[src/rtl/mips_pkg.sv]
// Shared MIPS pipeline definitions: ALU operation encodings used by decode and execute.
package mips_pkg;

  localparam logic [2:0] ALU_AND = 3'b000;
  localparam logic [2:0] ALU_OR  = 3'b001;
  localparam logic [2:0] ALU_ADD = 3'b010;
  localparam logic [2:0] ALU_SUB = 3'b110;
  localparam logic [2:0] ALU_SLT = 3'b111;

endpackage

[src/rtl/alu.sv]
// Combinational ALU: add/sub wrap without overflow, slt is signed, unknown ops yield 0.
module alu
  import mips_pkg::*;
#(
  parameter int unsigned WIDTH = 32
) (
  input  logic [WIDTH-1:0] a,
  input  logic [WIDTH-1:0] b,
  input  logic [2:0]       alu_ctrl,
  output logic [WIDTH-1:0] y,
  output logic             zero
);

  always_comb begin
    y = '0;
    unique case (alu_ctrl)
      ALU_AND: y = a & b;
      ALU_OR:  y = a | b;
      ALU_ADD: y = a + b;
      ALU_SUB: y = a - b;
      ALU_SLT: y = {{(WIDTH-1){1'b0}}, ($signed(a) < $signed(b))};
      default: y = '0;
    endcase
  end

  assign zero = (y == '0);

endmodule

[src/rtl/d_ff.sv]
// Pipeline register with synchronous active-high clear.
module d_ff #(
  parameter int unsigned WIDTH = 1
) (
  input  logic             clk,
  input  logic             reset,
  input  logic [WIDTH-1:0] d,
  output logic [WIDTH-1:0] q
);

  always_ff @(posedge clk) begin
    if (reset) q <= '0;
    else       q <= d;
  end

endmodule

[src/rtl/instr_execute.sv]
// EX stage: ALU, beq/j resolution with PC redirect, wrong-path squash and EX/MEM register.
module instr_execute
  import mips_pkg::*;
#(
  parameter int unsigned WIDTH        = 32,
  parameter int unsigned SQUASH_SLOTS = 1
) (
  input  logic             clk,
  input  logic             reset,
  input  logic             id_ex_jump,
  input  logic             id_ex_branch,
  input  logic             id_ex_mem_to_reg_wr,
  input  logic             id_ex_mem_wr_en,
  input  logic             id_ex_alu_src_sel,
  input  logic             id_ex_reg_wr_en,
  input  logic [2:0]       id_ex_alu_ctrl,
  input  logic [4:0]       id_ex_reg_wr_addr,
  input  logic [WIDTH-1:0] id_ex_reg_rd_data1,
  input  logic [WIDTH-1:0] id_ex_reg_rd_data2,
  input  logic [WIDTH-1:0] id_ex_sign_imm_ext,
  input  logic [WIDTH-1:0] id_ex_pc_branch,
  input  logic [WIDTH-1:0] id_ex_pc_jump,
  output logic             pc_redirect,
  output logic [WIDTH-1:0] pc_target,
  output logic             flush_if_id,
  output logic             ex_mem_mem_to_reg_wr,
  output logic             ex_mem_mem_wr_en,
  output logic             ex_mem_reg_wr_en,
  output logic [4:0]       ex_mem_reg_wr_addr,
  output logic [WIDTH-1:0] ex_mem_alu_result,
  output logic [WIDTH-1:0] ex_mem_wr_data,
  output logic             ex_mem_valid
);

  localparam int unsigned CNT_W = $clog2(SQUASH_SLOTS + 1);

  logic [WIDTH-1:0] alu_b;
  logic [WIDTH-1:0] alu_y;
  logic             alu_zero;
  logic [CNT_W-1:0] squash_cnt;
  logic             live;
  logic             taken;

  logic             d_mem_to_reg_wr;
  logic             d_mem_wr_en;
  logic             d_reg_wr_en;
  logic [4:0]       d_reg_wr_addr;
  logic [WIDTH-1:0] d_alu_result;
  logic [WIDTH-1:0] d_wr_data;

  assign alu_b = id_ex_alu_src_sel ? id_ex_sign_imm_ext : id_ex_reg_rd_data2;

  alu #(.WIDTH(WIDTH)) u_alu (
    .a        (id_ex_reg_rd_data1),
    .b        (alu_b),
    .alu_ctrl (id_ex_alu_ctrl),
    .y        (alu_y),
    .zero     (alu_zero)
  );

  assign live        = (squash_cnt == '0);
  assign taken       = live & ((id_ex_branch & alu_zero) | id_ex_jump);
  assign pc_redirect = taken & ~reset;
  assign pc_target   = id_ex_jump ? id_ex_pc_jump : id_ex_pc_branch;
  assign flush_if_id = pc_redirect;

  // taken implies live, so the load and decrement branches never compete
  always_ff @(posedge clk) begin
    if (reset)                  squash_cnt <= '0;
    else if (taken)             squash_cnt <= CNT_W'(SQUASH_SLOTS);
    else if (squash_cnt != '0)  squash_cnt <= squash_cnt - CNT_W'(1);
  end

  always_comb begin
    d_mem_to_reg_wr = 1'b0;
    d_mem_wr_en     = 1'b0;
    d_reg_wr_en     = 1'b0;
    d_reg_wr_addr   = '0;
    d_alu_result    = '0;
    d_wr_data       = '0;
    if (live) begin
      d_mem_to_reg_wr = id_ex_mem_to_reg_wr;
      d_mem_wr_en     = id_ex_mem_wr_en;
      d_reg_wr_en     = id_ex_reg_wr_en;
      d_reg_wr_addr   = id_ex_reg_wr_addr;
      d_alu_result    = alu_y;
      d_wr_data       = id_ex_reg_rd_data2;
    end
  end

  d_ff #(.WIDTH(1)) u_ff_m2r (
    .clk(clk), .reset(reset), .d(d_mem_to_reg_wr), .q(ex_mem_mem_to_reg_wr)
  );
  d_ff #(.WIDTH(1)) u_ff_mwe (
    .clk(clk), .reset(reset), .d(d_mem_wr_en), .q(ex_mem_mem_wr_en)
  );
  d_ff #(.WIDTH(1)) u_ff_rwe (
    .clk(clk), .reset(reset), .d(d_reg_wr_en), .q(ex_mem_reg_wr_en)
  );
  d_ff #(.WIDTH(5)) u_ff_addr (
    .clk(clk), .reset(reset), .d(d_reg_wr_addr), .q(ex_mem_reg_wr_addr)
  );
  d_ff #(.WIDTH(WIDTH)) u_ff_res (
    .clk(clk), .reset(reset), .d(d_alu_result), .q(ex_mem_alu_result)
  );
  d_ff #(.WIDTH(WIDTH)) u_ff_wdata (
    .clk(clk), .reset(reset), .d(d_wr_data), .q(ex_mem_wr_data)
  );
  d_ff #(.WIDTH(1)) u_ff_valid (
    .clk(clk), .reset(reset), .d(live), .q(ex_mem_valid)
  );

endmodule

[config.mk]
export PLATFORM = asap7
export DESIGN_NAME = instr_execute
export DESIGN_NICKNAME = d
export VERILOG_FILES = /design/src/rtl/mips_pkg.sv /design/src/rtl/alu.sv /design/src/rtl/d_ff.sv /design/src/rtl/instr_execute.sv
export SDC_FILE = /design/constraint.sdc
export NUM_CORES = 1
export LEC_CHECK = 0
export BUFFER_PORTS_ARGS = -buffer_cell BUFx2_ASAP7_75t_R
export CAP_MARGIN = 20
export CORE_MARGIN = 1
export CORE_UTILIZATION = 40
export CORNER = BC
export DETAILED_ROUTE_END_ITERATION = 16
export GPL_TIMING_DRIVEN = 1
export SETUP_SLACK_MARGIN = 15.0
export SYNTH_ARGS = -nofsm -noshare
export SYNTH_HDL_FRONTEND = slang
export SYNTH_HIERARCHICAL = 1
export SYNTH_MINIMUM_KEEP_SIZE = 0
export SYNTH_SLANG_ARGS = --single-unit
[constraint.sdc]
# times in ps, capacitances in fF
create_clock -name clk -period 750 [get_ports clk]
set_input_delay 112.5 -clock clk [delete_from_list [all_inputs] [get_ports clk]]
set_output_delay 112.5 -clock clk [all_outputs]
set_load 0.5 [all_outputs]
After elaboration in Yosys (flattened, before gate mapping)
Index checks and enable logic that the tools add are counted.

Reductions and logical operators: 3. Bitwise logic cells: 8. Equal/unequal tests: 4. Muxes and demuxes: 5. $add $sub $neg: 3. Magnitude comparators: 1.

Operators by type and width (number): case mux 32 bit (5 select lines) (1); 2-to-1 mux 32 bit (2); adder 32 bit (1); bitwise AND 32 bit (1); logical NOT 32 bit (1); < comparator 32 bit (1); bitwise OR 32 bit (1); subtractor 32 bit (1); equality test 3 bit, second input constant (2); bitwise AND 1 bit (3); equality test 3 x 1 -> 1 bit, second input constant (1); equality test 3 x 2 -> 1 bit, second input constant (1); logical NOT 3 bit (1); 2-to-1 mux 1 bit (2); NOT 1 bit (2); OR reduction 2 bit (1); bitwise OR 1 bit (1); subtractor 1 bit, second input constant (1).

Register bits after elaboration: 74. Input port bits: 176. Output and inout port bits: 107. Word-level logic and storage cells: 32.

Longest topological paths before layout
Gate-level depths: netlist (run 1).

Word-level depth: 8. Gate-level depth with buffers: 28. Depth with buffers taken out: 24.

Hierarchy
The synthesis (run 1) kept the hierarchy.

By module, submodules not included: alu (cells each 818, sequential area each 0.000 um2, area an instance 87.844 um2, times used 1); d_ff (u_ff_res ...) (cells each 100, sequential area each 9.331 um2, area an instance 14.624 um2, times used 2); instr_execute (cells each 228, sequential area each 0.292 um2, area an instance 21.126 um2, times used 1); d_ff (u_ff_addr) (cells each 16, sequential area each 1.458 um2, area an instance 2.493 um2, times used 1); d_ff (u_ff_m2r ...) (cells each 4, sequential area each 0.292 um2, area an instance 0.539 um2, times used 4).

Least setup slack after synthesis (run 1)
OpenSTA, ideal clock, no wires.

Path type: input -> output. From: in id_ex_alu_src_sel. To: out pc_redirect. Data arrival time: 603.4 ps. Buffers on the path: 3. Slack: 34.1 ps. Data required time: 637.5 ps. Stages: 26. Cells stage by stage: BUFx6f AND2x2 AO21x2 BUFx2 XNOR2x2 AND2x2 AO21x1 AOI221x1 AND2x2 AO21x1 MAJx2 MAJx2 FAx1 OR3x1 OAI21x1 AO22x1 OR3x1 NOR3x1 AND4x1 AND5x2 AND4x2 AND4x1 AND3x2 AO21x1 AND3x1 BUFx2.

Cells in the longest elaborated chain, start to end: 8. Elaborated cells between the ends (all ways): 12. Those cells by class: add/sub (2); order compare (1); mux (2); bitwise (6); reduce/logical (1).

Ends and longest elaborated chain: start: declaration (line instr_execute.sv:14) `input logic id_ex_alu_src_sel,`; 2-to-1 mux 32 bit (line instr_execute.sv:51) `assign alu_b = id_ex_alu_src_sel ? id_ex_sign_imm_ext : id_ex_reg_rd_data2;`; net alu_b[23] (line instr_execute.sv:37) `logic [WIDTH-1:0] alu_b;`; < comparator 32 bit (line alu.sv:21) `ALU_SLT: y = {{(WIDTH-1){1'b0}}, ($signed(a) < $signed(b))};`; case mux 32 bit (5 select lines) (line alu.sv:16) `unique case (alu_ctrl)`; net alu_y[0] (line instr_execute.sv:38) `logic [WIDTH-1:0] alu_y;`; logical NOT 32 bit (line alu.sv:26) `assign zero = (y == '0);`; net alu_zero (line instr_execute.sv:39) `logic alu_zero;`; bitwise AND 1 bit (line instr_execute.sv:62) `assign taken = live & ((id_ex_branch & alu_zero) | id_ex_jump);`; bitwise OR 1 bit (line instr_execute.sv:62); bitwise AND 1 bit (line instr_execute.sv:62); bitwise AND 1 bit (line instr_execute.sv:63) `assign pc_redirect = taken & ~reset;`; end: declaration (line instr_execute.sv:23) `output logic pc_redirect,`.

The timed path passes the listed nets, and every way through them passes these cells.

Worst setup path in the final report (run 1)
From: in id_ex_alu_src_sel. To: out flush_if_id.

Cells in the longest elaborated chain, start to end: 8. Elaborated cells between the ends (all ways): 12. Those cells by class: add/sub (2); order compare (1); mux (2); bitwise (6); reduce/logical (1).

Ends and longest elaborated chain: 2-to-1 mux 32 bit (line instr_execute.sv:51); net alu_b[23] (line instr_execute.sv:37); < comparator 32 bit (line alu.sv:21); case mux 32 bit (5 select lines) (line alu.sv:16); net alu_y[0] (line instr_execute.sv:38); logical NOT 32 bit (line alu.sv:26); net alu_zero (line instr_execute.sv:39); bitwise AND 1 bit (line instr_execute.sv:62); bitwise OR 1 bit (line instr_execute.sv:62); bitwise AND 1 bit (line instr_execute.sv:62); bitwise AND 1 bit (line instr_execute.sv:63); end: declaration (line instr_execute.sv:25) `output logic flush_if_id,`.

The timed path passes the listed nets, and every way through them passes these cells.

==> results.json, run 1 <==
{
  "status": "complete, no violations",
  "synthArstFlopShare_pct": 0,
  "slew_violations": 0,
  "drtIter0Drc": 301,
  "ys_ff_latch": 74,
  "hold_depth": 2,
  "layout-drive-gt1-share_pct": 62.2,
  "clockBufferDepth": 2,
  "crit_family": "simple AND/OR/NAND/NOR gates",
  "grt_usage_pct": 11.7,
  "clk_pin_slew_ps": 18,
  "max_stage_delay_ps": 27,
  "synth.top_cell.area_share_pct": 16.7,
  "cts.sinks": 74,
  "r2r-start": "squash_cnt",
  "finish.utilization_pct": 48.5,
  "final_cell_mix": "279 x BUFx2, 269 x AND2x2, 139 x INVx1, 90 x AO21x1, 77 x BUFx3",
  "holdPathEnd": "squash_cnt",
  "setup_slack_ps": 29.2,
  "relSlewSlack_pct": 51.6,
  "final-instance-count-excl-fill": 1719,
  "initial_core_util_pct": 40.7,
  "vias": 12540,
  "root_buffer": "BUFx4",
  "dieArea_um2": 437,
  "ff2ff_path_depth": 3,
  "portBuffers": 282,
  "cap_viol_max_count": 0,
  "drc_errors": 0,
  "core_region_area_um2": 351,
  "r2r_end": "u_ff_res/q[5]",
  "final_common_cell": "BUFx2",
  "wirelength_um": 4440,
  "rrSetupSlack_ps": 592,
  "ys_top_cells_by_area": "AND2x2 17%, DFFHQNx1 15%, MAJx2 6.4%, AO21x1 5.6%, INVx1 4.5%",
  "viasPerCell": 7.29,
  "die_w_um": 20.9,
  "fin_crit_sh_pct": 96.1,
  "power_density_nw_per_um2": 4080,
  "die_h_um": 20.9,
  "grt_pass1_vias": 11252,
  "io_pins": 283,
  "synth.distinct_cells": 57,
  "syn_inst": 1278,
  "cp_common_cell": "AO21x1",
  "synth.largest_area_cell": "AND2x2",
  "hold_viol_final": 0,
  "final_nets": 1755,
  "grt_max_degree": 76,
  "grt_pass1_wl_um": 6400,
  "synth-seq-area-share_pct": 15.1,
  "p_leak_nw": 121,
  "rows": 69,
  "cp.required_ps": 638,
  "synth_area_per_cell_um2": 0.112,
  "syn_nets": 1457,
  "pre_cts_ws_ps": 10.7,
  "hp-start": "squash_cnt",
  "worstMarginPinSlew_ps": 155,
  "crit_path_top_delay_cell": "AND5x2",
  "clock_latency_ps": 47,
  "dp_hpwl_um": 3680,
  "place_congestion": 0.632,
  "post-place-cells": 1696,
  "irDropWorstVdd_v": 0.00133,
  "min_path_type": "register to register",
  "tns_ps": 0,
  "cp-end-kind": "output pin",
  "fmax_mhz": 1390,
  "fin_worst_skew_ps": 2.26,
  "cts_tree": "built",
  "setup_viol": 0,
  "area_growth_pct": 19.3,
  "wl_per_cell_um": 2.58,
  "syn-cell-area_um2": 143,
  "postRouteAntennaNets": 0,
  "cp_max_fo": 7,
  "period_minus_slack_ps": 721,
  "synth_ff_type": "DFFHQNx1",
  "start_kind": "input port",
  "grt_setup_unrepaired": "no",
  "crit_buf_inv": 3,
  "overflow": 0,
  "cp.arrival_ps": 608,
  "cts_buffers": 9,
  "yosysWarningCount": 40,
  "insertedDiodeCount": 0,
  "h-tree-depth": 3,
  "drt-pass1-iter-count": 4,
  "critical_path_class": "input port to output pin",
  "crit_start": "id_ex_alu_src_sel"
}
sequential cells by signal (all words and copies together) (netlist names):
signal / cells
squash_cnt: 1
u_ff_rwe/q: 1
u_ff_valid/q: 1
u_ff_mwe/q: 1
u_ff_res/q: 32
u_ff_wdata/q: 32
u_ff_addr/q: 5
u_ff_m2r/q: 1
cells by family after synthesis:
logic type | count (synthesis) | synth area share (%)
DFF | 74 | 15.1
xor gates and xnor gates | 66 | 7.43
and+or+nand+nor | 509 | 33.6
adders and majority gates | 73 | 6.86
buffers and inverters | 234 | 10.2
AOI/OAI and AO/OA | 322 | 26.8
final cells by class:
type	count	area, um^2
clock inverter	3	0.292
clock buffer	13	1.94
sequential	74	21.6
fill	1948	181
inverter	157	7.22
timing repair buffer	364	28.4
multi-input combinational	970	107
tap	138	4.02
worst register-to-register path: stages, from the launching register on:
cell,delay (ps)
DFFHQNx1,37
BUFx3,45
AND2x2,56
AND2x4,14
report_power, final:
| group | total [mW] | switching (mW) | internal (mW) | leakage [nW] |
|---|---|---|---|---|
| Combinational | 0.404 | 0.193 | 0.211 | 107 |
| Clock | 0.128 | 0.0574 | 0.0704 | 1.91 |
| Sequential | 0.163 | 0.00289 | 0.160 | 12.0 |
how the worst max path moves through the flow:
stage / endpoint / slack (ps) / depth (start not counted)
6_report: flush_if_id / 29 / 26
5_1_grt: flush_if_id / 16 / 27
4_1_cts: pc_redirect / 20 / 27
3_5_place_dp: pc_redirect / 11 / 27
3_3_place_gp: flush_if_id / 14 / 27
2_1_floorplan: pc_redirect / 34 / 26
through the flow:
| step | hold WS (ps) | area (um^2) | total power [mW] |
|---|---|---|---|
| after detailed placement | 89.8 | 167 | 0.565 |
| after CTS | 84.5 | 169 | 0.691 |
| after floorplan | 44.3 | 143 | 0.477 |
| after global routing | 83.1 | 170 | 0.715 |
| final | 82.8 | 170 | 0.696 |
| after global placement | 89.5 | 167 | 0.565 |
Yosys cell counts (21+ instances only):
master	instances
INVx1	147
OA21x2	27
BUFx2	45
AND3x1	30
AND2x4	29
XNOR2x2	35
AO21x2	38
OA211x2	28
MAJx2	70
AO21x1	91
AO221x1	21
DFFHQNx1	74
AOI21x1	28
NAND2x1	50
XOR2x2	29
AND2x2	273
NOR2x1	40
metal layers:
metal	wire (um)	global-route usage [%]
M6	0	0
M3	2030	23.0
M7	0	0
M5	122	2.40
M4	529	3.66
M2	1760	28.0
what timing repair did:
| action | in CTS | in global routing |
|---|---|---|
| cloned | 1 | 1 |
| hold buffers | 0 | 0 |
| setup buffers | 1 | 4 |
| endpoints found under the setup margin | 2 | 2 |
| gates resized for setup | 4 | 28 |
| pin swaps | 3 | 19 |
Note: power is estimated with default switching activity, not from simulation.
==> inputs of run 2 (changes only) <==
--- a/config.mk
+++ b/config.mk
@@ -5,6 +5,7 @@
 export SDC_FILE = /design/constraint.sdc
 export NUM_CORES = 1
 export LEC_CHECK = 0
+export ABC_AREA = 1
 export BUFFER_PORTS_ARGS = -buffer_cell BUFx2_ASAP7_75t_R
 export CAP_MARGIN = 20
 export CORE_MARGIN = 1
==> results.json, run 2 <==
{
  "max_stage_delay_ps": 42,
  "largestRegisters": "u_ff_res/q: 32 flops, u_ff_wdata/q: 32 flops, u_ff_addr/q: 5 flops",
  "placed_area_um2": 186,
  "clockBufferDepth": 2,
  "drtIter0Drc": 183,
  "wirelength_um": 4600,
  "slew_violations": 0,
  "relSlewSlack_pct": 39.5,
  "hold_viol_final": 0,
  "start_kind": "input port",
  "crit_family": "simple AND/OR/NAND/NOR gates",
  "cap_viol_max_count": 0,
  "synth_area_per_cell_um2": 0.104,
  "hp-start": "id_ex_branch",
  "synthArstFlopShare_pct": 0,
  "syn-cell-area_um2": 168,
  "status": "complete, no violations",
  "cp_common_cell": "NAND2x1",
  "fin_crit_sh_pct": 93.7,
  "io_pins": 283,
  "fin_area_um2": 189,
  "dp_hpwl_um": 4090,
  "cts.sinks": 74,
  "drt-pass1-iter-count": 4,
  "h-tree-depth": 3,
  "area_growth_pct": 12.4,
  "grt_setup_unrepaired": "no",
  "final_nets": 2045,
  "fmax_mhz": 1420,
  "min_path_type": "input port to register",
  "cts_resized": 0,
  "post-place-cells": 2005,
  "portBuffers": 282,
  "crit_buf_inv": 4,
  "viasPerCell": 6.49,
  "grt_usage_pct": 10.9,
  "cp.required_ps": 638,
  "root_buffer": "BUFx4",
  "crit_start": "id_ex_alu_src_sel",
  "synth-seq-area-share_pct": 12.8,
  "grt_pass1_wl_um": 6890,
  "rrSetupSlack_ps": 588,
  "irDropWorstVdd_v": 0.00192,
  "vias": 13123,
  "synth_most_common_cell": "INVx1",
  "cp.arrival_ps": 590,
  "synth_commonest_cells": "359 x INVx1, 225 x NAND2x1, 190 x OAI21x1",
  "critical_path_class": "input port to output pin",
  "drc_errors": 0,
  "die_w_um": 22.5,
  "crit_path_top_delay_cell": "XOR2x2",
  "initial_core_util_pct": 40.6,
  "yosysWarningCount": 40,
  "synth_ff_type": "DFFHQNx1",
  "grt_pass1_vias": 12158,
  "layout-drive-gt1-share_pct": 36.0,
  "period_minus_slack_ps": 703,
  "final-instance-count-excl-fill": 2021,
  "fin_worst_skew_ps": 2.56,
  "cts_tree": "built",
  "insertedDiodeCount": 0,
  "postCtsSetupRepairBufs": 0,
  "ys_top_cells_by_area": "OAI21x1 13%, DFFHQNx1 13%, NAND2x1 12%, AOI21x1 10%, INVx1 9.3%",
  "synth.top_cell.area_share_pct": 13.2,
  "die_h_um": 22.5,
  "rows": 75,
  "tns_ps": 0,
  "cp-end-kind": "output pin",
  "dieArea_um2": 507,
  "setup_viol": 0,
  "overflow": 0,
  "final_cell_mix": "359 x INVx1, 281 x BUFx2, 225 x NAND2x1, 190 x OAI21x1, 152 x NOR2x1",
  "ys_ff_latch": 74,
  "core_region_area_um2": 414,
  "syn_inst": 1623,
  "p_leak_nw": 117,
  "syn_nets": 1802,
  "clk_pin_slew_ps": 18,
  "worstMarginPinSlew_ps": 193,
  "grt_max_degree": 75,
  "synth.largest_area_cell": "OAI21x1",
  "postRouteAntennaNets": 0,
  "power_density_nw_per_um2": 3980,
  "cp_max_fo": 13,
  "cts_hold_buf": 0,
  "num-fill-cells": 2282,
  "synth.distinct_cells": 38,
  "r2r-start": "squash_cnt",
  "wl_per_cell_um": 2.28,
  "place_congestion": 0.628,
  "cts_buffers": 9,
  "final_common_cell": "INVx1",
  "clock_latency_ps": 48
}
-- run 2: changes by cell type in the layout (fill, tap and decap cells not counted), sizes merged, moves of 117 or more --
cell   before  now
INV       160  372
NOR2       40  238
NAND2      51  245
AND2      302  125
OAI21      20  190
AO21      129   11
AOI21      28  145
-- run 2: worst paths after layout --
| check | end | depth (start not counted) |
|---|---|---|
| setup / recovery | pc_redirect | 28 |
| hold reg to reg | u_ff_valid/q | 3 |
| hold / removal | squash_cnt | 3 |
| setup reg to reg | u_ff_wdata/q[2] | 4 |
-- run 2: kinds of logic (layout without fill, tap and decap cells) --
logic type,after synthesis,count (layout),synth area share [%]
DFF,74,74,12.8
AOI/OAI and AO/OA,396,396,27.3
adders and majority gates,7,7,0.676
and+or+nand+nor,651,651,38.6
buffers and inverters,431,679,14.4
xor gates and xnor gates,64,64,6.12
-- run 2: area by class of cell --
| type | count | area, um^2 | share of cell area [%] |
|---|---|---|---|
| multi-input combinational | 1118 | 122 | 64.7 |
| sequential | 74 | 21.6 | 11.4 |
| timing repair buffer | 292 | 21.5 | 11.4 |
| inverter | 371 | 16.4 | 8.67 |
| tap | 150 | 4.37 | 2.31 |
| clock buffer | 15 | 2.81 | 1.49 |
| clock inverter | 1 | 0.117 | 0.0616 |
-- run 2: metal layers --
| metal | wire (um) | track usage [%] | part of all wire, % |
|---|---|---|---|
| M2 | 1880 | 26.9 | 41 |
| M3 | 2020 | 20.4 | 44 |
| M4 | 548 | 3.16 | 12 |
| M5 | 161 | 2.77 | 3.5 |
| M6 | 0 | 0 | 0 |
| M7 | 0 | 0 | 0 |
-- run 2: metrics by stage --
stage	hold WS [ps]	setup slack (ps)	util (%)	power (mW)
floorplan	38.6	124	-	0.525
global placement	92.3	53.5	45.0	0.596
detailed placement	95.0	49.9	45.0	0.597
CTS	77.2	49.2	45.7	0.756
global route	76.4	24.5	45.7	0.779
finish	79.8	47.4	45.7	0.753
-- run 2: power by group --
part / leakage [nW] / internal [mW] / switching (mW)
clock network: 2.70 / 0.104 / 0.0569
registers: 12.0 / 0.159 / 0.00254
logic: 103 / 0.164 / 0.267
-- run 2: worst register-to-register path, stage delays in order, from the launching register on --
cell	delay, ps
DFFHQNx1	38
BUFx3	54
AND2x2	41
INVx1	10
NOR2x2	7
==> inputs of run 3 (changes only) <==
--- a/config.mk
+++ b/config.mk
@@ -9,10 +9,11 @@
 export BUFFER_PORTS_ARGS = -buffer_cell BUFx2_ASAP7_75t_R
 export CAP_MARGIN = 20
 export CORE_MARGIN = 1
-export CORE_UTILIZATION = 40
+export CORE_UTILIZATION = 34
 export CORNER = BC
 export DETAILED_ROUTE_END_ITERATION = 16
 export GPL_TIMING_DRIVEN = 1
+export PLACE_DENSITY = 0.68
 export SETUP_SLACK_MARGIN = 15.0
 export SYNTH_ARGS = -nofsm -noshare
 export SYNTH_HDL_FRONTEND = slang
==> results.json, run 3 (synthesized netlist as in run 2, its figures left out) <==
{
  "postCtsSetupRepairBufs": 0,
  "cts_tree": "built",
  "p_leak_nw": 118,
  "io_pins": 283,
  "cp-end-kind": "output pin",
  "start_kind": "input port",
  "grt_usage_pct": 9.36,
  "cts.sinks": 74,
  "cp_max_fo": 29,
  "die_h_um": 24.2,
  "ff2ff_path_depth": 4,
  "setup_viol": 0,
  "fmax_mhz": 1430,
  "portBuffers": 282,
  "drt-pass1-iter-count": 4,
  "intPower_uw": 452,
  "dp_hpwl_um": 4090,
  "grt_pass1_vias": 12228,
  "core_region_area_um2": 491,
  "clockBufferDepth": 2,
  "vias": 13360,
  "drc_errors": 0,
  "insertedDiodeCount": 0,
  "num-fill-cells": 2489,
  "cts_buffers": 9,
  "grt_max_degree": 74,
  "grt_pass1_wl_um": 6820,
  "cap_viol_max_count": 0,
  "root_buffer": "BUFx8",
  "power.switching_uw": 332,
  "irDropWorstVdd_v": 0.00152,
  "drtIter0Drc": 130,
  "slew_violations": 0,
  "area_growth_pct": 13.2,
  "seqPwrFrac_pct": 20.7,
  "postRouteAntennaNets": 0,
  "rows": 82,
  "clock_latency_ps": 41,
  "post-place-cells": 2019,
  "layout-drive-gt1-share_pct": 36.0,
  "h-tree-depth": 3,
  "dieArea_um2": 588,
  "critical_path_class": "input port to output pin",
  "tns_ps": 0,
  "multi_input_area_um2": 122,
  "fin_worst_skew_ps": 2.14,
  "fin_crit_sh_pct": 93.0,
  "hold_viol_final": 0,
  "power_frac_comb_pct": 54.9,
  "relSlewSlack_pct": 23.2,
  "hold_depth": 2,
  "cts_hold_buf": 0,
  "cp.required_ps": 638,
  "power.total_uw": 784,
  "final-instance-count-excl-fill": 2035,
  "finish.utilization_pct": 38.8,
  "final_common_cell": "INVx1",
  "place_congestion": 0.671,
  "wl_per_cell_um": 2.27,
  "final_nets": 2045,
  "power_density_nw_per_um2": 4120,
  "wirelength_um": 4620,
  "viasPerCell": 6.57,
  "period_minus_slack_ps": 697,
  "final_cell_mix": "359 x INVx1, 281 x BUFx2, 225 x NAND2x1, 190 x OAI21x1, 152 x NOR2x1",
  "clk_pin_slew_ps": 13,
  "initial_core_util_pct": 34.3,
  "overflow": 0,
  "regArea_um2": 21.6,
  "largestRegisters": "u_ff_res/q: 32 flops, u_ff_wdata/q: 32 flops, u_ff_addr/q: 5 flops",
  "status": "complete, no violations",
  "cp.arrival_ps": 585,
  "grt_setup_unrepaired": "no",
  "worstMarginPinSlew_ps": 246,
  "cts_resized": 0,
  "pwr-share-clk_pct": 24.4,
  "die_w_um": 24.2,
  "power.share.switching_pct": 42.4,
  "min_path_type": "register to register"
}
## run 3: through the flow
stage	hold WS (ps)	setup WS (ps)	instance area, um^2
floorplan	38.6	124	168
global placement	49.7	59.3	187
detailed placement	50.5	56.2	187
CTS	51.3	57.6	191
global route	52.2	30.5	191
finish	51.1	52.7	191
## run 3: power by group through the flow
stage,Clock (mW),Combinational [mW],Sequential [mW]
final,0.191,0.431,0.162
after global routing,0.198,0.448,0.163
after CTS,0.194,0.429,0.162
after detailed placement,0,0.429,0.167
after global placement,0,0.426,0.167
after floorplan,0,0.358,0.167
## run 3: cell type report
type                       instances  share of cell area [%]
multi-input combinational       1118                    64.3
clock inverter                     3                   0.260
sequential                        74                    11.3
inverter                         371                    8.61
timing repair buffer             292                    11.3
tap                              164                    2.51
clock buffer                      13                    1.74
## run 3: per-layer routing
layer / wire [um] / global-route usage (%)
M6: 0 / 0
M2: 1790 / 21.7
M3: 2130 / 18.6
M5: 167 / 2.28
M4: 536 / 2.86
M7: 0 / 0
## run 3: worst paths after layout
| check | from | endpoint | slack [ps] |
|---|---|---|---|
| worst max-delay path | id_ex_alu_src_sel | flush_if_id | 53 |
| worst min-delay path | squash_cnt | squash_cnt | 51 |
| worst max register to register | squash_cnt | u_ff_wdata/q[4] | 582 |
| worst min register to register | squash_cnt | squash_cnt | 51 |
## run 3: worst max-delay path, stage by stage
cell and delay [ps]:
BUFx2 19, BUFx6f 26, BUFx3 32, OAI21x1 23
XOR2x2 39, NOR2x1 18, NAND2x1 19, INVx1 10
NAND2x1 14, OAI21x1 9, AOI21x1 15, OA21x2 23
FAx1 14, INVx1 11, AOI22x1 9, NAND2x1 14
NOR2x1 11, NAND2x1 10, NOR2x1 9, NAND2x1 12
NOR2x1 10, NAND3x1 14, NOR3x1 19, NAND3x1 17
NOR2x2 10, AOI21x1 13, NOR2x1 16, BUFx2 17
